The PDK used here is IHP SG13G2 with a modified .lib file: the timing, capacitance and power values were changed, while the .lef, .gds and wire RC files are unchanged. All results below are for the modified .lib, and differ from what the original PDK gives.

$ cat config.mk
export PLATFORM = ihp-sg13g2
export DESIGN_NAME = systolic_feeder
export DESIGN_NICKNAME = d
export VERILOG_FILES = /design/src/rtl/systolic_feeder_pkg.sv /design/src/rtl/systolic_feeder_bank.sv /design/src/rtl/systolic_feeder.sv
export SDC_FILE = /design/constraint.sdc
export NUM_CORES = 1
export LEC_CHECK = 0
export BUFFER_PORTS_ARGS = -buffer_cell sg13g2_buf_2
export CAP_MARGIN = 20
export CORE_MARGIN = 20
export CORE_UTILIZATION = 65
export DETAILED_ROUTE_END_ITERATION = 7
export GPL_ROUTABILITY_DRIVEN = 0
export GPL_TIMING_DRIVEN = 0
export LIB_FILES = /design/modified/sg13g2_stdcell_typ_1p20V_25C.lib
export PLACE_DENSITY = 0.95
export SYNTH_ARGS = -nofsm -noshare
export SYNTH_HDL_FRONTEND = slang
export SYNTH_SLANG_ARGS = --single-unit
$ cat constraint.sdc
create_clock -name clk_i -period 3.1 [get_ports clk_i]
set_input_delay 0.62 -clock clk_i [delete_from_list [all_inputs] [get_ports clk_i]]
set_output_delay 0.62 -clock clk_i [all_outputs]
set_load 0.005 [all_outputs]
$ cat src/rtl/systolic_feeder_pkg.sv
// ---------------------------------------------------------------------------
// systolic_feeder_pkg
// Shared constants and types for the operand feeder of the 4x4 systolic
// PE array.
//   N          : array dimension (lanes per edge, beats per tile)
//   NUM_BITS   : operand element width
//   STREAM_LEN : cycles needed to push one skewed tile into the array
//   BEAT_W     : width of the load beat index
//   T_W        : width of the stream cycle counter
// ---------------------------------------------------------------------------
package systolic_feeder_pkg;

   localparam int N          = 4;
   localparam int NUM_BITS   = 8;
   localparam int STREAM_LEN = 2 * N - 1;
   localparam int BEAT_W     = $clog2(N);
   localparam int T_W        = $clog2(STREAM_LEN);

   typedef enum logic {
      FEED_IDLE,
      FEED_STREAM
   } feed_state_e;

endpackage

$ cat src/rtl/systolic_feeder_bank.sv
// ---------------------------------------------------------------------------
// feeder_bank
// Ping-pong tile storage for one operand (two NxN tiles). Beats are written
// whole by beat index. The read port returns the diagonally skewed edge
// vector for stream cycle t: lane l carries element l of beat (t-l) when
// that beat exists, otherwise zero. This one shape serves both edges:
//   A loaded column-beat by column-beat -> lane i = A[i][t-i]
//   B loaded row-beat by row-beat       -> lane j = B[t-j][j]
// Ports:
//   clk_i       clock
//   wr_en_i     write the beat on wr_vec_i
//   wr_bank_i   bank written
//   wr_beat_i   beat index written
//   wr_vec_i    N lanes of NUM_BITS
//   rd_bank_i   bank read
//   rd_t_i      stream cycle 0..STREAM_LEN-1
//   rd_lanes_o  skewed, zero-padded lanes
// ---------------------------------------------------------------------------
module feeder_bank
   import systolic_feeder_pkg::*;
(
   input  logic                    clk_i,
   input  logic                    wr_en_i,
   input  logic                    wr_bank_i,
   input  logic [BEAT_W-1:0]       wr_beat_i,
   input  logic [N*NUM_BITS-1:0]   wr_vec_i,
   input  logic                    rd_bank_i,
   input  logic [T_W-1:0]          rd_t_i,
   output logic [N*NUM_BITS-1:0]   rd_lanes_o
);

   // Pure data storage: validity is tracked by the full flags in the top
   // level, so no reset is needed here.
   logic [N*NUM_BITS-1:0] mem_q [2][N];
   logic [N*NUM_BITS-1:0] mem_d [2][N];
   logic [BEAT_W-1:0]     beat_idx;

   always_comb begin
      mem_d = mem_q;
      if (wr_en_i) begin
         mem_d[wr_bank_i][wr_beat_i] = wr_vec_i;
      end
   end

   always_ff @(posedge clk_i) begin
      mem_q <= mem_d;
   end

   // Lane l lags the stream counter by l cycles; outside its N-beat window
   // the lane is padded with zero.
   always_comb begin
      rd_lanes_o = '0;
      beat_idx   = '0;
      for (int l = 0; l < N; l++) begin
         if ((int'(rd_t_i) >= l) && (int'(rd_t_i) < l + N)) begin
            beat_idx = BEAT_W'(int'(rd_t_i) - l);
            rd_lanes_o[l*NUM_BITS +: NUM_BITS] =
               mem_q[rd_bank_i][beat_idx][l*NUM_BITS +: NUM_BITS];
         end
      end
   end

endmodule

$ cat src/rtl/systolic_feeder.sv
// ---------------------------------------------------------------------------
// systolic_feeder
// Operand-injection stage in front of the NxN systolic PE array. Loads one
// A tile and one B tile per handshake sequence into ping-pong banks, then on
// go streams them into the west (left_o) and north (top_o) array edges with
// diagonal skew, pulsing feed_start_o on the first stream cycle.
// Ports:
//   clk_i         clock
//   rst_i         asynchronous active-low reset
//   in_valid_i    load beat valid
//   in_ready_o    load beat accepted when valid & ready (write bank not full)
//   a_vec_i       beat k: lane i = A[i][k]
//   b_vec_i       beat k: lane j = B[k][j]
//   go_i          controller permits next tile stream
//   left_o        lane i drives array row i
//   top_o         lane j drives array column j
//   feed_valid_o  high on every stream cycle
//   feed_start_o  one-cycle pulse on stream cycle 0
// ---------------------------------------------------------------------------
module systolic_feeder
   import systolic_feeder_pkg::*;
(
   input  logic                    clk_i,
   input  logic                    rst_i,
   input  logic                    in_valid_i,
   output logic                    in_ready_o,
   input  logic [N*NUM_BITS-1:0]   a_vec_i,
   input  logic [N*NUM_BITS-1:0]   b_vec_i,
   input  logic                    go_i,
   output logic [N*NUM_BITS-1:0]   left_o,
   output logic [N*NUM_BITS-1:0]   top_o,
   output logic                    feed_valid_o,
   output logic                    feed_start_o
);

   localparam logic [T_W-1:0]    LAST_T    = T_W'(STREAM_LEN - 1);
   localparam logic [BEAT_W-1:0] LAST_BEAT = BEAT_W'(N - 1);

   feed_state_e           state_q, state_d;
   logic [T_W-1:0]        t_q, t_d;
   logic                  rd_bank_q, rd_bank_d;
   logic                  wr_bank_q, wr_bank_d;
   logic [BEAT_W-1:0]     ld_cnt_q, ld_cnt_d;
   logic [1:0]            full_q, full_d;
   logic [N*NUM_BITS-1:0] left_q, left_d;
   logic [N*NUM_BITS-1:0] top_q, top_d;
   logic                  valid_q, valid_d;
   logic                  start_q, start_d;

   logic                  accept;
   logic [N*NUM_BITS-1:0] a_lanes;
   logic [N*NUM_BITS-1:0] b_lanes;

   assign in_ready_o = ~full_q[wr_bank_q];
   assign accept     = in_valid_i & in_ready_o;

   // Banks are read with the next-cycle pointer and counter so the edge
   // registers hold the value for the cycle they are presented on.
   feeder_bank u_bank_a (
      .clk_i      (clk_i),
      .wr_en_i    (accept),
      .wr_bank_i  (wr_bank_q),
      .wr_beat_i  (ld_cnt_q),
      .wr_vec_i   (a_vec_i),
      .rd_bank_i  (rd_bank_d),
      .rd_t_i     (t_d),
      .rd_lanes_o (a_lanes)
   );

   feeder_bank u_bank_b (
      .clk_i      (clk_i),
      .wr_en_i    (accept),
      .wr_bank_i  (wr_bank_q),
      .wr_beat_i  (ld_cnt_q),
      .wr_vec_i   (b_vec_i),
      .rd_bank_i  (rd_bank_d),
      .rd_t_i     (t_d),
      .rd_lanes_o (b_lanes)
   );

   always_comb begin
      state_d   = state_q;
      t_d       = t_q;
      rd_bank_d = rd_bank_q;
      wr_bank_d = wr_bank_q;
      ld_cnt_d  = ld_cnt_q;
      full_d    = full_q;
      valid_d   = 1'b0;

      // Load side: only ever touches the (non-full) write bank.
      if (accept) begin
         if (ld_cnt_q == LAST_BEAT) begin
            ld_cnt_d          = '0;
            full_d[wr_bank_q] = 1'b1;
            wr_bank_d         = ~wr_bank_q;
         end else begin
            ld_cnt_d = ld_cnt_q + 1'b1;
         end
      end

      // Stream side: only ever touches the (full) read bank, so the two
      // full-flag updates never collide.
      unique case (state_q)
         FEED_IDLE: begin
            if (go_i && full_q[rd_bank_q]) begin
               state_d = FEED_STREAM;
               t_d     = '0;
               valid_d = 1'b1;
            end
         end
         FEED_STREAM: begin
            if (t_q == LAST_T) begin
               full_d[rd_bank_q] = 1'b0;
               rd_bank_d         = ~rd_bank_q;
               // Chain straight into the other bank with no bubble.
               if (go_i && full_q[~rd_bank_q]) begin
                  t_d     = '0;
                  valid_d = 1'b1;
               end else begin
                  state_d = FEED_IDLE;
                  t_d     = '0;
               end
            end else begin
               t_d     = t_q + 1'b1;
               valid_d = 1'b1;
            end
         end
         default: begin
            state_d = FEED_IDLE;
         end
      endcase

      start_d = valid_d && (t_d == '0);
      left_d  = valid_d ? a_lanes : '0;
      top_d   = valid_d ? b_lanes : '0;
   end

   always_ff @(posedge clk_i or negedge rst_i) begin
      if (!rst_i) begin
         state_q   <= FEED_IDLE;
         t_q       <= '0;
         rd_bank_q <= 1'b0;
         wr_bank_q <= 1'b0;
         ld_cnt_q  <= '0;
         full_q    <= '0;
         left_q    <= '0;
         top_q     <= '0;
         valid_q   <= 1'b0;
         start_q   <= 1'b0;
      end else begin
         state_q   <= state_d;
         t_q       <= t_d;
         rd_bank_q <= rd_bank_d;
         wr_bank_q <= wr_bank_d;
         ld_cnt_q  <= ld_cnt_d;
         full_q    <= full_d;
         left_q    <= left_d;
         top_q     <= top_d;
         valid_q   <= valid_d;
         start_q   <= start_d;
      end
   end

   assign left_o       = left_q;
   assign top_o        = top_q;
   assign feed_valid_o = valid_q;
   assign feed_start_o = start_q;

endmodule

$ cat ihp-sg13g2_excerpts/config.mk
# From ihp-sg13g2/config.mk (excerpt)
# The design's config.mk overrides what is set with ?=.
export DONT_USE_CELLS += \
sg13g2_lgcp_1 \
sg13g2_sighold \
sg13g2_slgcp_1 \
sg13g2_dfrbp_2
export IO_PLACER_V ?= Metal2
export IO_PLACER_H ?= Metal3
export CORE_MARGIN ?= 17.5
export PLACE_DENSITY ?= 0.65
export MIN_ROUTING_LAYER    ?= Metal2
export MAX_ROUTING_LAYER    ?= Metal5
$ cat ihp-sg13g2_excerpts/tech.lef
# From ihp-sg13g2/lef/sg13g2_tech.lef (excerpt)
LAYER Metal2
  TYPE ROUTING ;
  DIRECTION VERTICAL ;
  PITCH 0.48 ;
  WIDTH 0.20 ;
END Metal2
LAYER Metal3
  TYPE ROUTING ;
  DIRECTION HORIZONTAL ;
  PITCH 0.42 ;
  WIDTH 0.20 ;
END Metal3
LAYER Metal4
  TYPE ROUTING ;
  DIRECTION VERTICAL ;
  PITCH 0.48 ;
  WIDTH 0.20 ;
END Metal4
LAYER Metal5
  TYPE ROUTING ;
  DIRECTION HORIZONTAL ;
  PITCH 0.42 ;
  WIDTH 0.20 ;
END Metal5
# From ihp-sg13g2/lef/sg13g2_stdcell.lef (excerpt)
SITE CoreSite
  CLASS CORE ;
  SIZE 0.48 BY 3.78 ;
END CoreSite
$ cat ihp-sg13g2_excerpts/setRC.tcl
# From ihp-sg13g2/setRC.tcl (excerpt)
# Resistance in kohm and capacitance in pF, per um of wire. Final timing uses extracted values instead.
set_layer_rc -layer Metal2 -resistance 2.53519E-03 -capacitance 1.69121E-04
set_layer_rc -layer Metal3 -resistance 1.54329E-03 -capacitance 1.82832E-04
set_layer_rc -layer Metal4 -resistance 6.31424E-04 -capacitance 1.66454E-04
set_layer_rc -layer Metal5 -resistance 6.84051E-04 -capacitance 8.57431E-05
set_wire_rc -signal -resistance 2.07259E-03 -capacitance 1.73072E-04
set_wire_rc -clock -resistance 2.48603E-03 -capacitance 1.44812E-04
$ cat ihp-sg13g2_excerpts/modified/cells.lib
/* Modified .lib (not the original IHP SG13G2 values) */
/* Excerpt of the modified library that the flow read. Cells: for some kinds of gate, the type with
   the most total area after synthesis of run 1. It also covers part of the worst setup path after
   layout of run 1. Delay tables are given for some arcs of that path, cut to the rows and columns
   near its slews and loads. Of an arc's conditions, only those that set its delay on the path are
   kept. Further tables are examples, with their first few index points only. Everything else is
   left out. */
/* /design/modified/sg13g2_stdcell_typ_1p20V_25C.lib (modified) */
library (sg13g2_stdcell_typ_1p20V_25C) {
  delay_model : table_lookup;
  capacitive_load_unit (1,pf);
  leakage_power_unit : "1pW";
  time_unit : "1ns";
  voltage_unit : "1V";
  nom_voltage : 1.2;
  power_lut_template (POWER_7x7ds1) {
    variable_1 : input_transition_time;
    variable_2 : total_output_net_capacitance;
  }
  lu_table_template (TIMING_DELAY_7x7ds1) {
    variable_1 : input_net_transition;
    variable_2 : total_output_net_capacitance;
  }
  power_lut_template (passive_POWER_7x1ds1) {
    variable_1 : input_transition_time;
  }
  cell (sg13g2_a22oi_1) {
    area : 10.8486;
    cell_leakage_power : 52.7687;
    pin (Y) {
      direction : "output";
      function : "!((A1*A2)+(B1*B2))";
      max_capacitance : 0.3;
      timing () {
        related_pin : "A2";
        timing_sense : negative_unate;
        timing_type : combinational;
        when : "(A1 * B1)";
        cell_rise (TIMING_DELAY_7x7ds1) {
          index_1 ("0.0186, 0.0966");
          index_2 ("0.001, 0.0234");
          values ( \
            "0.0558662, 0.174875", \
            "0.0832079, 0.205615" \
          );
        }
      }
      internal_power () {
        related_pin : "B2";
        rise_power (POWER_7x7ds1) {
          index_1 ("0.0186, 0.0966");
          index_2 ("0.001, 0.0234, 0.039");
          values ( \
            "0.0021409, 0.00234306, 0.0023333", \
            "0.00192181, 0.00215598, 0.00220597" \
          );
        }
      }
    }
    pin (A1) {
      direction : "input";
      capacitance : 0.00319672;
      rise_capacitance : 0.00317299;
      fall_capacitance : 0.00322045;
    }
    pin (A2) {
      direction : "input";
      capacitance : 0.00318856;
      rise_capacitance : 0.00324147;
      fall_capacitance : 0.00313566;
    }
    pin (B1) {
      direction : "input";
      capacitance : 0.00312901;
      rise_capacitance : 0.0032703;
      fall_capacitance : 0.00298772;
    }
    pin (B2) {
      direction : "input";
      capacitance : 0.00310585;
      rise_capacitance : 0.00317115;
      fall_capacitance : 0.00304056;
    }
  }
  cell (sg13g2_and2_1) {
    area : 9.072;
    cell_leakage_power : 99.0792;
    pin (X) {
      direction : "output";
      function : "(A*B)";
      max_capacitance : 0.3;
      timing () {
        related_pin : "A";
        timing_sense : positive_unate;
        timing_type : combinational;
        cell_rise (TIMING_DELAY_7x7ds1) {
          index_1 ("0.0186, 0.0966");
          index_2 ("0.001, 0.0234, 0.039");
          values ( \
            "0.0470712, 0.0959082, 0.126937", \
            "0.0699259, 0.119454, 0.150429" \
          );
        }
      }
    }
    pin (A) {
      direction : "input";
      capacitance : 0.00251713;
      rise_capacitance : 0.00251893;
      fall_capacitance : 0.00251533;
    }
    pin (B) {
      direction : "input";
      capacitance : 0.00251076;
      rise_capacitance : 0.0025636;
      fall_capacitance : 0.00245791;
    }
  }
  cell (sg13g2_buf_1) {
    area : 7.2576;
    cell_leakage_power : 45.23;
    pin (X) {
      direction : "output";
      function : "A";
      max_capacitance : 0.3;
    }
    pin (A) {
      direction : "input";
      capacitance : 0.00221812;
      rise_capacitance : 0.00224688;
      fall_capacitance : 0.00218937;
    }
  }
  cell (sg13g2_buf_4) {
    area : 14.5152;
    pin (X) {
      direction : "output";
      function : "A";
      max_capacitance : 1.2;
      timing () {
        related_pin : "A";
        timing_sense : positive_unate;
        timing_type : combinational;
        cell_fall (TIMING_DELAY_7x7ds1) {
          index_1 ("0.0186, 0.0966, 0.174");
          index_2 ("0.001, 0.0936, 0.156");
          values ( \
            "0.0686891, 0.139311, 0.178265", \
            "0.10983, 0.181561, 0.220688", \
            "0.136978, 0.211003, 0.250095" \
          );
        }
      }
    }
    pin (A) {
      direction : "input";
      capacitance : 0.00362811;
      rise_capacitance : 0.00378202;
      fall_capacitance : 0.00347421;
    }
  }
  cell (sg13g2_dfrbpq_1) {
    area : 48.9888;
    cell_leakage_power : 260.363;
    pin (Q) {
      direction : "output";
      function : "IQ";
      max_capacitance : 0.3;
      timing () {
        related_pin : "CLK";
        timing_sense : non_unate;
        timing_type : rising_edge;
        cell_rise (TIMING_DELAY_7x7ds1) {
          index_1 ("0.0186, 0.0966, 0.174");
          index_2 ("0.001, 0.0234");
          values ( \
            "0.137555, 0.194969", \
            "0.170617, 0.228538", \
            "0.193206, 0.25102" \
          );
        }
      }
    }
    pin (CLK) {
      direction : "input";
      capacitance : 0.00238192;
      rise_capacitance : 0.00255364;
      fall_capacitance : 0.00218159;
      internal_power () {
        rise_power (passive_POWER_7x1ds1) {
          index_1 ("0.0186, 0.0966, 0.174");
          values ( \
            "0.0107154, 0.0103407, 0.0103663" \
          );
        }
      }
    }
    pin (D) {
      direction : "input";
      capacitance : 0.00122087;
      rise_capacitance : 0.0012122;
      fall_capacitance : 0.00122956;
    }
    pin (RESET_B) {
      direction : "input";
      capacitance : 0.00437453;
      rise_capacitance : 0.00438307;
      fall_capacitance : 0.00436741;
    }
    ff (IQ,IQN) {
      clear : "RESET_B'";
      clocked_on : "CLK";
      next_state : "D";
    }
  }
  cell (sg13g2_inv_1) {
    area : 5.4432;
    cell_leakage_power : 35.9118;
    pin (Y) {
      direction : "output";
      function : "!(A)";
      max_capacitance : 0.3;
      timing () {
        related_pin : "A";
        timing_sense : negative_unate;
        timing_type : combinational;
        cell_fall (TIMING_DELAY_7x7ds1) {
          index_1 ("0.0966, 0.174, 0.3294");
          index_2 ("0.001, 0.0234");
          values ( \
            "0.0293663, 0.087209", \
            "0.037301, 0.112402", \
            "0.0473364, 0.150102" \
          );
        }
      }
    }
    pin (A) {
      direction : "input";
      capacitance : 0.00266673;
      rise_capacitance : 0.00271486;
      fall_capacitance : 0.00261861;
    }
  }
  cell (sg13g2_mux2_1) {
    area : 18.144;
    cell_leakage_power : 118.243;
    pin (X) {
      direction : "output";
      function : "(!S*A0)+(S*A1)";
      max_capacitance : 0.3;
      timing () {
        related_pin : "S";
        timing_sense : negative_unate;
        timing_type : combinational;
        when : "(A0 * !A1)";
        cell_fall (TIMING_DELAY_7x7ds1) {
          index_1 ("0.0966, 0.174, 0.3294");
          index_2 ("0.001, 0.0234");
          values ( \
            "0.184031, 0.254657", \
            "0.206795, 0.277294", \
            "0.239447, 0.310046" \
          );
        }
      }
      internal_power () {
        related_pin : "S";
        rise_power (POWER_7x7ds1) {
          index_1 ("0.0186, 0.0966, 0.174");
          index_2 ("0.001, 0.0234, 0.039");
          values ( \
            "0.00726142, 0.0075659, 0.0075879", \
            "0.00718834, 0.00747738, 0.0075241", \
            "0.00716338, 0.00739578, 0.00744506" \
          );
        }
      }
    }
    pin (A0) {
      direction : "input";
      capacitance : 0.00197419;
      rise_capacitance : 0.00200434;
      fall_capacitance : 0.00194404;
    }
    pin (A1) {
      direction : "input";
      capacitance : 0.00204807;
      rise_capacitance : 0.0020781;
      fall_capacitance : 0.00201805;
    }
    pin (S) {
      direction : "input";
      capacitance : 0.00358572;
      rise_capacitance : 0.00361858;
      fall_capacitance : 0.00355286;
    }
  }
  cell (sg13g2_mux4_1) {
    area : 38.1024;
    pin (X) {
      direction : "output";
      function : "(A0*(!S0*!S1))+(A1*(S0*!S1))+(A2*(!S0*S1))+(A3*(S0*S1))";
      max_capacitance : 0.3;
      timing () {
        related_pin : "S0";
        timing_sense : negative_unate;
        timing_type : combinational;
        when : "(A2 * !A3 * S1)";
        cell_fall (TIMING_DELAY_7x7ds1) {
          index_1 ("0.174, 0.3294, 0.6408");
          index_2 ("0.001, 0.0234");
          values ( \
            "0.277863, 0.364228", \
            "0.317627, 0.403788", \
            "0.377035, 0.463482" \
          );
        }
      }
    }
    pin (A0) {
      direction : "input";
      capacitance : 0.0019755;
      rise_capacitance : 0.00200637;
      fall_capacitance : 0.00194463;
    }
    pin (A1) {
      direction : "input";
      capacitance : 0.00195942;
      rise_capacitance : 0.00198839;
      fall_capacitance : 0.00193045;
    }
    pin (A2) {
      direction : "input";
      capacitance : 0.00197455;
      rise_capacitance : 0.00200419;
      fall_capacitance : 0.0019449;
    }
    pin (A3) {
      direction : "input";
      capacitance : 0.0020184;
      rise_capacitance : 0.00204721;
      fall_capacitance : 0.00198958;
    }
    pin (S0) {
      direction : "input";
      capacitance : 0.00585663;
      rise_capacitance : 0.00697977;
      fall_capacitance : 0.0047335;
    }
    pin (S1) {
      direction : "input";
      capacitance : 0.00356282;
      rise_capacitance : 0.00360204;
      fall_capacitance : 0.00352359;
    }
  }
  cell (sg13g2_nand2_1) {
    area : 7.2576;
    cell_leakage_power : 33.3107;
    pin (Y) {
      direction : "output";
      function : "!(A*B)";
      max_capacitance : 0.3;
      timing () {
        related_pin : "A";
        timing_sense : negative_unate;
        timing_type : combinational;
        cell_rise (TIMING_DELAY_7x7ds1) {
          index_1 ("0.0186, 0.0966");
          index_2 ("0.001, 0.0234");
          values ( \
            "0.0272616, 0.104232", \
            "0.0524467, 0.155416" \
          );
        }
      }
    }
    pin (A) {
      direction : "input";
      capacitance : 0.00265506;
      rise_capacitance : 0.00269343;
      fall_capacitance : 0.00261668;
    }
    pin (B) {
      direction : "input";
      capacitance : 0.00273987;
      rise_capacitance : 0.00284835;
      fall_capacitance : 0.00263138;
    }
  }
  cell (sg13g2_nor2_1) {
    area : 7.2576;
    cell_leakage_power : 69.6557;
    pin (Y) {
      direction : "output";
      function : "!(A+B)";
      max_capacitance : 0.3;
      timing () {
        related_pin : "A";
        timing_sense : negative_unate;
        timing_type : combinational;
        cell_rise (TIMING_DELAY_7x7ds1) {
          index_1 ("0.0186, 0.0966");
          index_2 ("0.001, 0.0234");
          values ( \
            "0.0322999, 0.133146", \
            "0.0505202, 0.157111" \
          );
        }
      }
    }
    pin (A) {
      direction : "input";
      capacitance : 0.00231092;
      rise_capacitance : 0.00228926;
      fall_capacitance : 0.00233258;
    }
    pin (B) {
      direction : "input";
      capacitance : 0.00221849;
      rise_capacitance : 0.00227451;
      fall_capacitance : 0.00216246;
    }
  }
  cell (sg13g2_o21ai_1) {
    area : 9.072;
    cell_leakage_power : 62.0536;
    pin (Y) {
      direction : "output";
      function : "!((A1+A2)*B1)";
      max_capacitance : 0.3;
      timing () {
        related_pin : "A1";
        timing_sense : negative_unate;
        timing_type : combinational;
        cell_rise (TIMING_DELAY_7x7ds1) {
          index_1 ("0.0186, 0.0966");
          index_2 ("0.001, 0.0234, 0.039");
          values ( \
            "0.0688467, 0.230336, 0.340914", \
            "0.0982087, 0.263713, 0.374582" \
          );
        }
      }
    }
    pin (A1) {
      direction : "input";
      capacitance : 0.00249495;
      rise_capacitance : 0.00256349;
      fall_capacitance : 0.0024264;
    }
    pin (A2) {
      direction : "input";
      capacitance : 0.00247204;
      rise_capacitance : 0.00261038;
      fall_capacitance : 0.00233371;
    }
    pin (B1) {
      direction : "input";
      capacitance : 0.00237513;
      rise_capacitance : 0.00244172;
      fall_capacitance : 0.00230853;
    }
  }
  cell (sg13g2_or2_1) {
    area : 9.072;
    cell_leakage_power : 60.8944;
    pin (X) {
      direction : "output";
      function : "(A+B)";
      max_capacitance : 0.3;
      timing () {
        related_pin : "A";
        timing_sense : positive_unate;
        timing_type : combinational;
        cell_rise (TIMING_DELAY_7x7ds1) {
          index_1 ("0.0186, 0.0966, 0.174");
          index_2 ("0.001, 0.0234");
          values ( \
            "0.0569304, 0.123564", \
            "0.0944657, 0.161628", \
            "0.118672, 0.186713" \
          );
        }
      }
    }
    pin (A) {
      direction : "input";
      capacitance : 0.00209844;
      rise_capacitance : 0.00209041;
      fall_capacitance : 0.00210646;
    }
    pin (B) {
      direction : "input";
      capacitance : 0.00195255;
      rise_capacitance : 0.00199662;
      fall_capacitance : 0.00190848;
    }
  }
  cell (sg13g2_tiehi) {
    area : 7.2576;
    cell_leakage_power : 30.775;
    pin (L_HI) {
      direction : "output";
      function : "1";
    }
  }
  cell (sg13g2_xnor2_1) {
    area : 14.5152;
    cell_leakage_power : 126.599;
    pin (Y) {
      direction : "output";
      function : "!(A^B)";
      max_capacitance : 0.3;
      timing () {
        related_pin : "A";
        timing_sense : non_unate;
        timing_type : combinational;
        cell_rise (TIMING_DELAY_7x7ds1) {
          index_1 ("0.0186, 0.0966");
          index_2 ("0.001, 0.0234");
          values ( \
            "0.0522203, 0.178958", \
            "0.0786603, 0.20984" \
          );
        }
      }
    }
    pin (A) {
      direction : "input";
      capacitance : 0.00432878;
      rise_capacitance : 0.00435433;
      fall_capacitance : 0.00430322;
    }
    pin (B) {
      direction : "input";
      capacitance : 0.003918;
      rise_capacitance : 0.0039344;
      fall_capacitance : 0.0039016;
    }
  }
}
(results with the modified .lib)
== Word level (Yosys, flattened, before mapping) ==
Index checks and enable logic that the tools add are counted.
Storage, ports and cells
  logic and storage cells: 150
  register bits: 587
  output and inout port bits: 67
Operators by class
  bitwise gates (word level): 15
  equality and inequality tests: 2
  muxes and demuxes: 70
  $add $sub $neg: 5
  $lt $le $gt $ge: 21
  reductions and logical operators: 12
Operator list (number)
  2-to-1 mux 128 bit: 7
  binary-select mux 32 bit (select 2 bit): 8
  bitwise mux 256 bit: 2
  2-to-1 mux 32 bit: 7
  demux 128 bit (select 1 bit): 1
  2-to-1 mux 24 bit: 4
  2-to-1 mux 8 bit: 12
  demux 32 bit (select 2 bit): 1
  2-to-1 mux 16 bit: 4
  greater-or-equal comparator 3 bit, second input constant: 5
  inverter 2 -> 3 bit: 5
  2-to-1 mux 1 bit: 13
  < comparator 3 bit, second input constant: 4
  logical AND 1 bit: 10
  2-to-1 mux 2 bit: 5
  greater-or-equal comparator 3 x 2 -> 1 bit, second input constant: 2
  < comparator 1 x 2 -> 1 bit, second input constant: 3
  2-to-1 mux 3 bit: 2
  case mux 3 bit (2 select lines): 1
  greater-or-equal comparator 2 bit, second input constant: 2
  inverter 1 bit: 4
  inverter 1 -> 2 bit: 2
  subtractor 2 bit, second input constant: 2
  adder 3 x 1 -> 3 bit, second input constant: 1
  16 further kinds: 18

== Depth between registers and ports, before layout ==
Gate-level depths: netlist of run 1.
  depth after elaboration: 12
  gate-level depth with buffers: 13

== By module ==
Synthesis of run 1 repeated with hierarchy kept, for this count alone.
Second synthesis, totals
  cell total of the unflattened synthesis: 1857
  area total of the unflattened synthesis: 48829.4 um^2
By module, submodules not included
  feeder_bank (u_bank_b): cells an instance 850, area each 22053.6 um^2, seq. area each 12541.1 um^2, instances 1
  feeder_bank (u_bank_a): cells an instance 811, area each 21898.7 um^2, seq. area each 12541.1 um^2, instances 1
  systolic_feeder: cells an instance 196, area each 4877.0 um^2, seq. area each 3674.2 um^2, instances 1

== Worst setup path before layout of run 1 ==
Ideal clock, no wire load.
  kind: in2reg
  from: input go_i
  to: register top_q[23], in the netlist top_o[23]
  arrival: 1427 ps
  stages on the path: 9
  setup slack: 1571 ps
  required time: 2998 ps
  path through: buf_1 > inv_1 > a22oi_1 > nand2_1 > buf_8 > buf_8 > mux4_1 > a22oi_1 > inv_1
Between the ends
  cells in the longest elaborated chain, start to end: 10
Ends and longest elaborated chain
  from (decl): RTL line systolic_feeder.sv:29  | input logic go_i,
  logical AND 1 bit: RTL line systolic_feeder.sv:105  | if (go_i && full_q[rd_bank_q]) begin
  2-to-1 mux 3 bit: RTL line systolic_feeder.sv:105
  case mux 3 bit (2 select lines): RTL line systolic_feeder.sv:103  | unique case (state_q)
  subtractor 2 bit: RTL line systolic_feeder_bank.sv:56  | beat_idx = BEAT_W'(int'(rd_t_i) - l);
  inverter 2 -> 3 bit (not written as such): RTL line systolic_feeder_bank.sv:58  | mem_q[rd_bank_i][beat_idx][l*NUM_BITS +: NUM_BITS];
  binary-select mux 32 bit (select 2 bit): RTL line systolic_feeder_bank.sv:58
  2-to-1 mux 24 bit (not written as such) (2 in series): RTL line systolic_feeder_bank.sv:58
  2-to-1 mux 8 bit: RTL line systolic_feeder_bank.sv:55  | if ((int'(rd_t_i) >= l) && (int'(rd_t_i) < l + N)) begin
  2-to-1 mux 32 bit (*): RTL line systolic_feeder.sv:135  | top_d = valid_d ? b_lanes : '0;
  via top_d[23]: RTL line systolic_feeder.sv:46  | logic [N*NUM_BITS-1:0] top_q, top_d;
  to (signal assigned): RTL line systolic_feeder.sv:158  | top_q <= top_d;
  to (decl): RTL line systolic_feeder.sv:46
Mark *: on every way through the listed nets, which the timed path passes. The rest lies on a longest branch. The select of a mux whose other input is x is not followed.
A chain may end at the register's enable or synchronous reset.

== Worst setup path in the final report of run 1 ==
  from: register rd_bank_q
  to: register top_q[23], in the netlist top_o[23]
Between the ends
  cells in the longest elaborated chain, start to end: 12
Ends and longest elaborated chain
  from (decl): RTL line systolic_feeder.sv:41  | logic rd_bank_q, rd_bank_d;
  from (signal assigned): RTL line systolic_feeder.sv:153  | rd_bank_q <= rd_bank_d;
  2-to-1 mux 1 bit (not written as such) / inverter 1 bit (equally long branches): RTL line systolic_feeder.sv:105, systolic_feeder.sv:114
  2-to-1 mux 1 bit, on equally long branches: RTL line systolic_feeder.sv:105, systolic_feeder.sv:112
  logical AND 1 bit / 2-to-1 mux 1 bit (equally long branches): RTL line systolic_feeder.sv:105, systolic_feeder.sv:103
  2-to-1 mux 3 bit / inverter 1 -> 2 bit (equally long branches): RTL line systolic_feeder.sv:105, systolic_feeder_bank.sv:58
  case mux 3 bit (2 select lines) / 2-to-1 mux 128 bit (equally long branches): RTL line systolic_feeder.sv:103, systolic_feeder_bank.sv:58
  subtractor 2 bit / 2-to-1 mux 128 bit (equally long branches): RTL line systolic_feeder_bank.sv:56, systolic_feeder_bank.sv:58
  inverter 2 -> 3 bit (not written as such) / 2-to-1 mux 128 bit (equally long branches): RTL line systolic_feeder_bank.sv:58
  binary-select mux 32 bit (select 2 bit): RTL line systolic_feeder_bank.sv:58
  2-to-1 mux 24 bit (not written as such) (2 in series): RTL line systolic_feeder_bank.sv:58
  2-to-1 mux 8 bit: RTL line systolic_feeder_bank.sv:55
  2-to-1 mux 32 bit (*): RTL line systolic_feeder.sv:135
  via top_d[23]: RTL line systolic_feeder.sv:46
Marked as above.

== Use of the excerpt's cells after synthesis of run 1 ==
Cells by type
  dfrbpq_1: number 587, total area 28756.4 um^2
  mux2_1: number 674, total area 12229.1 um^2
  mux4_1: number 32, total area 1219.3 um^2
  a22oi_1: number 110, total area 1193.3 um^2
  buf_1: number 104, total area 754.8 um^2
  buf_4: number 23, total area 333.8 um^2
  o21ai_1: number 23, total area 208.7 um^2
  inv_1: number 34, total area 185.1 um^2
  nand2_1: number 25, total area 181.4 um^2
  nor2_1: number 13, total area 94.3 um^2
  and2_1: number 10, total area 90.7 um^2
  or2_1: number 5, total area 45.4 um^2
  xnor2_1: number 2, total area 29.0 um^2
  tiehi: number 1, total area 7.3 um^2
  other types (20): number 239, total area 2790.5 um^2
  total: number 1882, total area 48119.2 um^2

== Worst setup path after layout of run 1, arc by arc ==
Loads are pin plus wire capacitance. Wire resistance can move a delay away from a plain table lookup.
Launch
  kind: reg2reg
  clock arrival at the launching flip-flop: 0.4617 ns
Arc by arc
  dfrbpq_1: timing arc CLK to Q, edge in and out rise to rise, wire delay to the input 0.0000 ns, input slew 0.0286 ns, output load 0.0091 pF, cell delay 0.1624 ns, output arrival 0.6241 ns
  buf_4: timing arc A to X, edge in and out rise to rise, wire delay to the input 0.0001 ns, input slew 0.0410 ns, output load 0.0179 pF, cell delay 0.1063 ns, output arrival 0.7305 ns
  buf_1: timing arc A to X, edge in and out rise to rise, wire delay to the input 0.0001 ns, input slew 0.0385 ns, output load 0.0444 pF, cell delay 0.2006 ns, output arrival 0.9312 ns
  mux2_1: timing arc S to X, edge in and out rise to fall, wire delay to the input 0.0006 ns, input slew 0.2042 ns, output load 0.0132 pF, cell delay 0.2516 ns, output arrival 1.1833 ns
  buf_4: timing arc A to X, edge in and out fall to fall, wire delay to the input 0.0003 ns, input slew 0.0698 ns, output load 0.0302 pF, cell delay 0.1180 ns, output arrival 1.3016 ns
  nand2b_2: timing arc A_N to Y, edge in and out fall to fall, wire delay to the input 0.0005 ns, input slew 0.0415 ns, output load 0.0157 pF, cell delay 0.1546 ns, output arrival 1.4567 ns
  nand2_1: timing arc A to Y, edge in and out fall to rise, wire delay to the input 0.0001 ns, input slew 0.0854 ns, output load 0.0216 pF, cell delay 0.1398 ns, output arrival 1.5966 ns
  buf_8: timing arc A to X, edge in and out rise to rise, wire delay to the input 0.0006 ns, input slew 0.1276 ns, output load 0.0271 pF, cell delay 0.1253 ns, output arrival 1.7225 ns
  buf_1: timing arc A to X, edge in and out rise to rise, wire delay to the input 0.0004 ns, input slew 0.0344 ns, output load 0.0893 pF, cell delay 0.3347 ns, output arrival 2.0576 ns
  buf_8: timing arc A to X, edge in and out rise to rise, wire delay to the input 0.0024 ns, input slew 0.4026 ns, output load 0.0418 pF, cell delay 0.2015 ns, output arrival 2.2616 ns
  buf_1: timing arc A to X, edge in and out rise to rise, wire delay to the input 0.0000 ns, input slew 0.0537 ns, output load 0.1064 pF, cell delay 0.3939 ns, output arrival 2.6556 ns
  mux4_1: timing arc S0 to X, edge in and out rise to fall, wire delay to the input 0.0060 ns, input slew 0.4788 ns, output load 0.0056 pF, cell delay 0.3639 ns, output arrival 3.0255 ns
  a22oi_1: timing arc A2 to Y, edge in and out fall to rise, wire delay to the input 0.0001 ns, input slew 0.0586 ns, output load 0.0147 pF, cell delay 0.1437 ns, output arrival 3.1692 ns
  inv_1: timing arc A to Y, edge in and out rise to fall, wire delay to the input 0.0003 ns, input slew 0.1633 ns, output load 0.0019 pF, cell delay 0.0391 ns, output arrival 3.2087 ns
At the end point
  arrival: 3.2087 ns
  required time: 3.4520 ns
  setup slack: 0.2433 ns

(results with the modified .lib)
==> impl_metrics.csv, run 1 <==
group,metric,value,unit
status,status,"finished with violations",
status,failed_checks,"max-fanout violations",
floorplanning,rows,71,
global_routing,grt_first_pass_wirelength,160000,um
critical_path,crit_path_end_kind,"flip-flop",
power,part_of_the_power_in_registers,0.533,
yosys,synth_simple_gate_area_frac,0.0170,
cells_and_area,post_route_cells_drive_above_1_share,0.106,
yosys,postSynthRegisterBits,587,
route,drt_pre_antenna_iters,6,
floorplanning,initial_core_util,0.660,
floorplanning,fp.dieW,312,um
critical_path,critical_path_arrival,3210,ps
floorplanning,core_area,72900,um^2
hold_path,path_class_of_the_lowest_slack_min_delay_path,"reg -> reg",
yosys,dominant_combinational_cell_family_by_area_after_synthesis,"multiplexers",
yosys,post_synth_instance_area,48100,um^2
cells_and_area,postLayoutCoreUtil,0.792,
cts,cts_root_buf,"sg13g2_buf_8",
sta,timing.fmax,350,MHz
hold_path,holdPathStages,1,
sta,number_of_max_fanout_violations_in_the_final_report,1,
critical_path,setup.reg_to_reg.worst_slack,240,ps
critical_path,timing.rr.start,"rd_bank_q",
cts,post_cts.resized_instances,0,
critical_path,crit-reg2reg-capture,"top_o[23]",
critical_path,path_class,"reg -> reg",
route,route.detailed.drc,0,
cells_and_area,layout_commonest_cell,"sg13g2_mux2_1",
critical_path,cp_slowest_stage_delay,390,ps
route,detail_route.iter0.violations,1831,
floorplanning,boundaryPins,135,
yosys,fraction_of_the_mapped_netlist_area_in_compound_gates,0.0531,
cells_and_area,fin_nets,2751,
critical_path,ff2ff_path_depth,13,
power,p_clk_frac,0.189,
sta,finalWorstPathRequiredPeriod,2860,ps
sta,final.period_utilization,0.922,
power,cellPowerDensity,514,nW/um^2
yosys,syn_inst,1882,
yosys,synthesis.yosys.warnings,1,
sta,final_hold_viol_count,0,
cts,tritoncts,"built",
critical_path,cp.required,3450,ps
yosys,synth.area.mux_share,0.279,
global_routing,number_of_antenna_violations_at_the_first_check_in_global_routing,0,
global_routing,grt_usage,0.146,
power,cellInternalPower,22.1,mW
route,avgRoutedWirePerCell,41.4,um
run,maxCapViolations,0,
yosys,ys_seq_area_frac,0.598,
yosys,synth_xor_xnor_area_share,0.000905,
route,finalWirelength,111000,um
cells_and_area,antenna_diode_count,0,
sta,tightestPinTransition,479,ps
floorplanning,well_tap_count,0,
global_routing,vias_in_the_first_global_route,18707,
power,worst_ir_drop_vdd,5.88,mV
cts,worst_skew_pair.late_latency,460,ps
power,leakage_power_summed_over_all_cells,751,nW
hold_path,worst_hold_path.endpoint,"u_bank_a.mem_q[54]",
cts,cts_hold_buffers,0,
route,detail-route-antenna-nets,0,
floorplanning,die_h,312,um
floorplanning,die-area,97400,um^2
sta,setup_total_negative_slack,0,ps
power,p_sw,7.54,mW
yosys,synthFlopType,"sg13g2_dfrbpq_1",
global_routing,overall_overflow_remaining_after_global_route,0,
place,portBuffers,69,
critical_path,startpoint_type,"flip-flop",
critical_path,critical-path-top-cell-by-count,"sg13g2_buf_1",
yosys,mean_cell_area_of_the_mapped_netlist,25.6,um^2
cells_and_area,layout_common_cells,"sg13g2_mux2_1 (674), sg13g2_dfrbpq_1 (587), sg13g2_tiehi (512)",
cts,cts_inserted_buffers,91,
sta,worst_clock_skew,12.7,ps
route,vias,18721,
sta,relSlewSlack,0.809,
cts,number_of_buffers_inserted_by_post_cts_setup_repair,0,
route,vias_per_cell,6.96,
cts,max-clock-path-buffers,3,
critical_path,cp_cell_sequence,"buf_4, buf_1, mux2_1, buf_4, nand2b_2, nand2_1, buf_8, buf_1, buf_8, buf_1, mux4_1, a22oi_1, inv_1",
power,power,29.7,mW
cts,cts.sinks,587,
sta,grt_setup_unrepaired,"false",
global_routing,largest_net_degree_at_the_start_of_global_routing,17,
yosys,number_of_distinct_standard_cells_referenced_by_the_synthesized_netlist,34,
sta,maxSlewViolCount,0,
cts,htree_num_levels,4,
power,switching_share,0.254,
critical_path,cp_slowest_cell,"sg13g2_buf_1",
hold_path,hp-start,"u_bank_a.mem_q[54]",
cells_and_area,area_growth_syn_to_layout,20.1,%
power,share_comb_of_total_power,0.278,
cts,clk_pin_slew_worst_paths,30,ps
critical_path,path_max_fanout,8,
sta,setup-violations-final,0,
place,post-dp-hpwl,78000,um
==> power groups by stage <==
stage / sequential [mW] / clock, mW / combinational, mW
after CTS: 15.8 / 5.57 / 8.07
after global placement: 15.6 / 0 / 7.08
after floorplan: 15.3 / 0 / 5.33
after global routing: 16.0 / 5.82 / 8.74
final: 15.8 / 5.61 / 8.24
after detailed placement: 15.8 / 0 / 7.74
==> Yosys cell counts (all sizes together) (2+ instances only) <==
| master | instances | share of area |
|---|---|---|
| buf | 217 | 0.048 |
| mux2 | 674 | 0.25 |
| nand3 | 3 | 0.00057 |
| a21oi | 70 | 0.013 |
| nor2b | 10 | 0.0020 |
| a22oi | 110 | 0.025 |
| nand2 | 26 | 0.0040 |
| a221oi | 20 | 0.0060 |
| nor2 | 13 | 0.0020 |
| nand2b | 12 | 0.0024 |
| inv | 34 | 0.0038 |
| xnor2 | 2 | 0.00060 |
| dfrbpq | 587 | 0.60 |
| mux4 | 32 | 0.025 |
| nand4 | 6 | 0.0014 |
| o21ai | 23 | 0.0043 |
| nor3 | 5 | 0.00094 |
| and2 | 10 | 0.0019 |
| a21o | 17 | 0.0045 |
| or2 | 5 | 0.00094 |
==> stage by stage <==
step | worst slack (ps) | cell area, um^2 | instances | hold slack [ps]
floorplan | 1570 | 51800 | 2393 | 247
global placement | 1110 | 52500 | 2462 | 259
detailed placement | 401 | 53400 | 2590 | 268
CTS | 259 | 57800 | 2688 | 285
global route | 122 | 57800 | 2688 | 297
finish | 243 | 57800 | 2688 | 290
==> critical path: cells and delay by family (launching register included) <==
family	cells	cell delay [ps]
flops	1	160
compound gates	1	140
buf+inv	8	1520
mux	2	610
simple gates	2	290
==> sequential cells by signal, summed over array words and instances, names as in the netlist <==
name / flops
feed_start_o: 1
feed_valid_o: 1
full_q: 2
ld_cnt_q: 2
left_o: 32
rd_bank_q: 1
t_q: 3
top_o: 32
u_bank_a.mem_q: 256
u_bank_b.mem_q: 256
wr_bank_q: 1
==> kinds of logic (layout without fill, tap and decap cells) <==
| group | count (synthesis) | count (layout) |
|---|---|---|
| xor gates and xnor gates | 3 | 3 |
| muxes | 706 | 706 |
| AOI/OAI and AO/OA | 240 | 240 |
| buffers and inverters | 251 | 546 |
| and+or+nand+nor | 94 | 94 |
| DFF | 587 | 587 |
| other | 1 | 512 |
==> worst max-delay path by stage <==
stage,startpoint,to,slack [ps],depth (start not counted)
2_1_floorplan,go_i,top_o[23],1570,9
3_3_place_gp,go_i,left_o[30],1110,7
3_5_place_dp,rd_bank_q,top_o[23],400,13
4_1_cts,rd_bank_q,top_o[22],260,13
5_1_grt,rd_bank_q,top_o[22],120,13
6_report,rd_bank_q,top_o[23],240,13
==> area by class of cell <==
class / count / area, um^2
timing repair buffer: 197 / 1550
fill: 2194 / 15100
tie: 512 / 3720
inverter: 34 / 185
clock inverter: 1 / 10.9
sequential: 587 / 28800
multi-input combinational: 1043 / 16900
clock buffer: 97 / 4380
buffer: 217 / 2300
==> routing by layer <==
metal   global-route usage  up-vias  routed length [um]
Metal5                   0        -                 342
Metal3               0.208     1213               44200
Metal4              0.0221       45               10600
Metal2               0.373     9086               56100
Metal1                   -     8377                   -
No activity file was read; power rests on OpenSTA's default activity.
==> run 2: changes to the inputs <==
BUFFER_PORTS_ARGS = -buffer_cell sg13g2_buf_4   (was -buffer_cell sg13g2_buf_2)
CORE_UTILIZATION = 49   (was 65)
PLACE_DENSITY = 0.77   (was 0.95)
(results with the modified .lib)
==> impl_metrics.csv, run 2 (synthesized netlist as in run 1, its figures left out) <==
group,metric,value,unit
status,status,"finished with violations",
status,failed_checks,"max-fanout violations",
critical_path,critical_path_arrival,3080,ps
cts,cts_root_buf,"sg13g2_buf_16",
critical_path,cp.required,3360,ps
cells_and_area,area_growth_syn_to_layout,20.9,%
cells_and_area,area_taken_by_flip_flops_and_latches,28800,um^2
power,power,29.4,mW
critical_path,ff2ff_path_depth,13,
floorplanning,fp.dieW,353,um
cells_and_area,fill_cells,4549,
global_routing,vias_in_the_first_global_route,18061,
cts,cts_inserted_buffers,91,
cts,clk_pin_slew_worst_paths,30,ps
cts,post_cts.resized_instances,0,
hold_path,path_class_of_the_lowest_slack_min_delay_path,"reg -> reg",
cells_and_area,multiInputGateArea,16900,um^2
global_routing,number_of_antenna_violations_at_the_first_check_in_global_routing,0,
cells_and_area,post_layout_nonfiller_instances,2689,
cells_and_area,fin_nets,2752,
power,cellPowerDensity,505,nW/um^2
cts,max-clock-path-buffers,3,
power,leakage_power_summed_over_all_cells,1490,nW
sta,relSlewSlack,0.805,
route,drt_pre_antenna_iters,4,
global_routing,grt_first_pass_wirelength,151000,um
floorplanning,initial_core_util,0.496,
critical_path,path_class,"reg -> reg",
route,route.detailed.drc,0,
route,avgRoutedWirePerCell,38.8,um
route,finalWirelength,104000,um
route,vias_per_cell,6.27,
route,detail_route.iter0.violations,905,
critical_path,crit_path_end_kind,"flip-flop",
cts,cts_hold_buffers,0,
cells_and_area,layout_common_cells,"sg13g2_mux2_1 (674), sg13g2_dfrbpq_1 (587), sg13g2_tiehi (512)",
cts,worst_skew_pair.late_latency,370,ps
floorplanning,die_h,353,um
cells_and_area,post_route_cells_drive_above_1_share,0.106,
hold_path,holdPathStages,2,
sta,setup-violations-final,0,
place,portBuffers,69,
place,dp.cells,2591,
sta,timing.fmax,355,MHz
power,worst_ir_drop_vdd,6.68,mV
sta,tightestPinTransition,490,ps
sta,final_hold_viol_count,0,
route,detail-route-antenna-nets,0,
floorplanning,rows,82,
cts,htree_num_levels,4,
cells_and_area,antenna_diode_count,0,
floorplanning,well_tap_count,0,
sta,finalWorstPathRequiredPeriod,2820,ps
global_routing,overall_overflow_remaining_after_global_route,0,
cells_and_area,biggestRegsByFlops,"u_bank_a.mem_q (256), u_bank_b.mem_q (256)",
cts,cts.sinks,587,
sta,maxSlewViolCount,0,
critical_path,path_max_fanout,8,
sta,setup_total_negative_slack,0,ps
cells_and_area,layout_commonest_cell,"sg13g2_mux2_1",
route,vias,16865,
critical_path,startpoint_type,"flip-flop",
sta,grt_setup_unrepaired,"false",
floorplanning,die-area,125000,um^2
sta,holdWs,272,ps
floorplanning,core_area,97000,um^2
place,post-dp-hpwl,79900,um
cts,tritoncts,"built",
global_routing,largest_net_degree_at_the_start_of_global_routing,17,
sta,number_of_max_fanout_violations_in_the_final_report,1,
global_routing,grt_usage,0.108,
sta,worst_clock_skew,11.2,ps
cts,number_of_buffers_inserted_by_post_cts_setup_repair,0,
floorplanning,boundaryPins,135,
sta,final.period_utilization,0.909,
run,maxCapViolations,0,
## run 2: changes by cell type in the layout (fill, tap and decap cells not counted), sizes merged
| cell | delta |
|---|---|
| buf | +1 |
## run 2: layout make-up
type | count | area share
Buffer | 217 | 0.0396
Clock buffer | 97 | 0.0756
Clock inverter | 1 | 0.000187
Inverter | 34 | 0.00318
Multi-Input combinational cell | 1043 | 0.290
Sequential cell | 587 | 0.494
Tie cell | 512 | 0.0639
Timing Repair Buffer | 198 | 0.0333
## run 2: report_power, final
group	total (mW)	internal, mW	switching, mW
Combinational	8.06	4.06	4.00
Sequential	15.7	14.7	0.999
Clock	5.60	3.45	2.15
Total	29.4	22.2	7.15
## run 2: final timing paths
check                                endpoint  slack (ps)                from
hold / removal             u_bank_a.mem_q[31]         270  u_bank_a.mem_q[31]
max in group asynchronous            top_o[0]        1350               rst_i
min in group asynchronous           top_o[28]        1100               rst_i
setup / recovery                    top_o[22]         280           rd_bank_q
hold reg to reg            u_bank_a.mem_q[31]         270  u_bank_a.mem_q[31]
setup reg to reg                    top_o[22]         280           rd_bank_q
## run 2: layer usage
metal | track usage | wire, um | vias to the layer above
Metal3 | 0.183 | 48800 | 458
Metal2 | 0.250 | 51900 | 8008
Metal4 | 0.00308 | 3460 | 18
Metal1 | - | - | 8381
Metal5 | 0.000459 | 252 | -
## run 2: metrics by stage
stage,area [um^2],util,setup WS [ps]
finish,58200,0.600,282
detailed placement,53800,0.554,314
CTS,58200,0.600,293
global route,58200,0.600,133
global placement,52800,0.545,1020
floorplan,51800,-,1570
## run 2: critical path: stages (launching register included)
cell and delay (ps):
sg13g2_dfrbpq_1 170, sg13g2_buf_4 110, sg13g2_buf_1 190, sg13g2_mux2_1 230
sg13g2_buf_4 100, sg13g2_nand2b_2 150, sg13g2_nand2_1 130, sg13g2_buf_8 120
sg13g2_buf_1 350, sg13g2_buf_8 200, sg13g2_buf_1 400, sg13g2_mux4_1 370
sg13g2_a22oi_1 140, sg13g2_inv_1 40
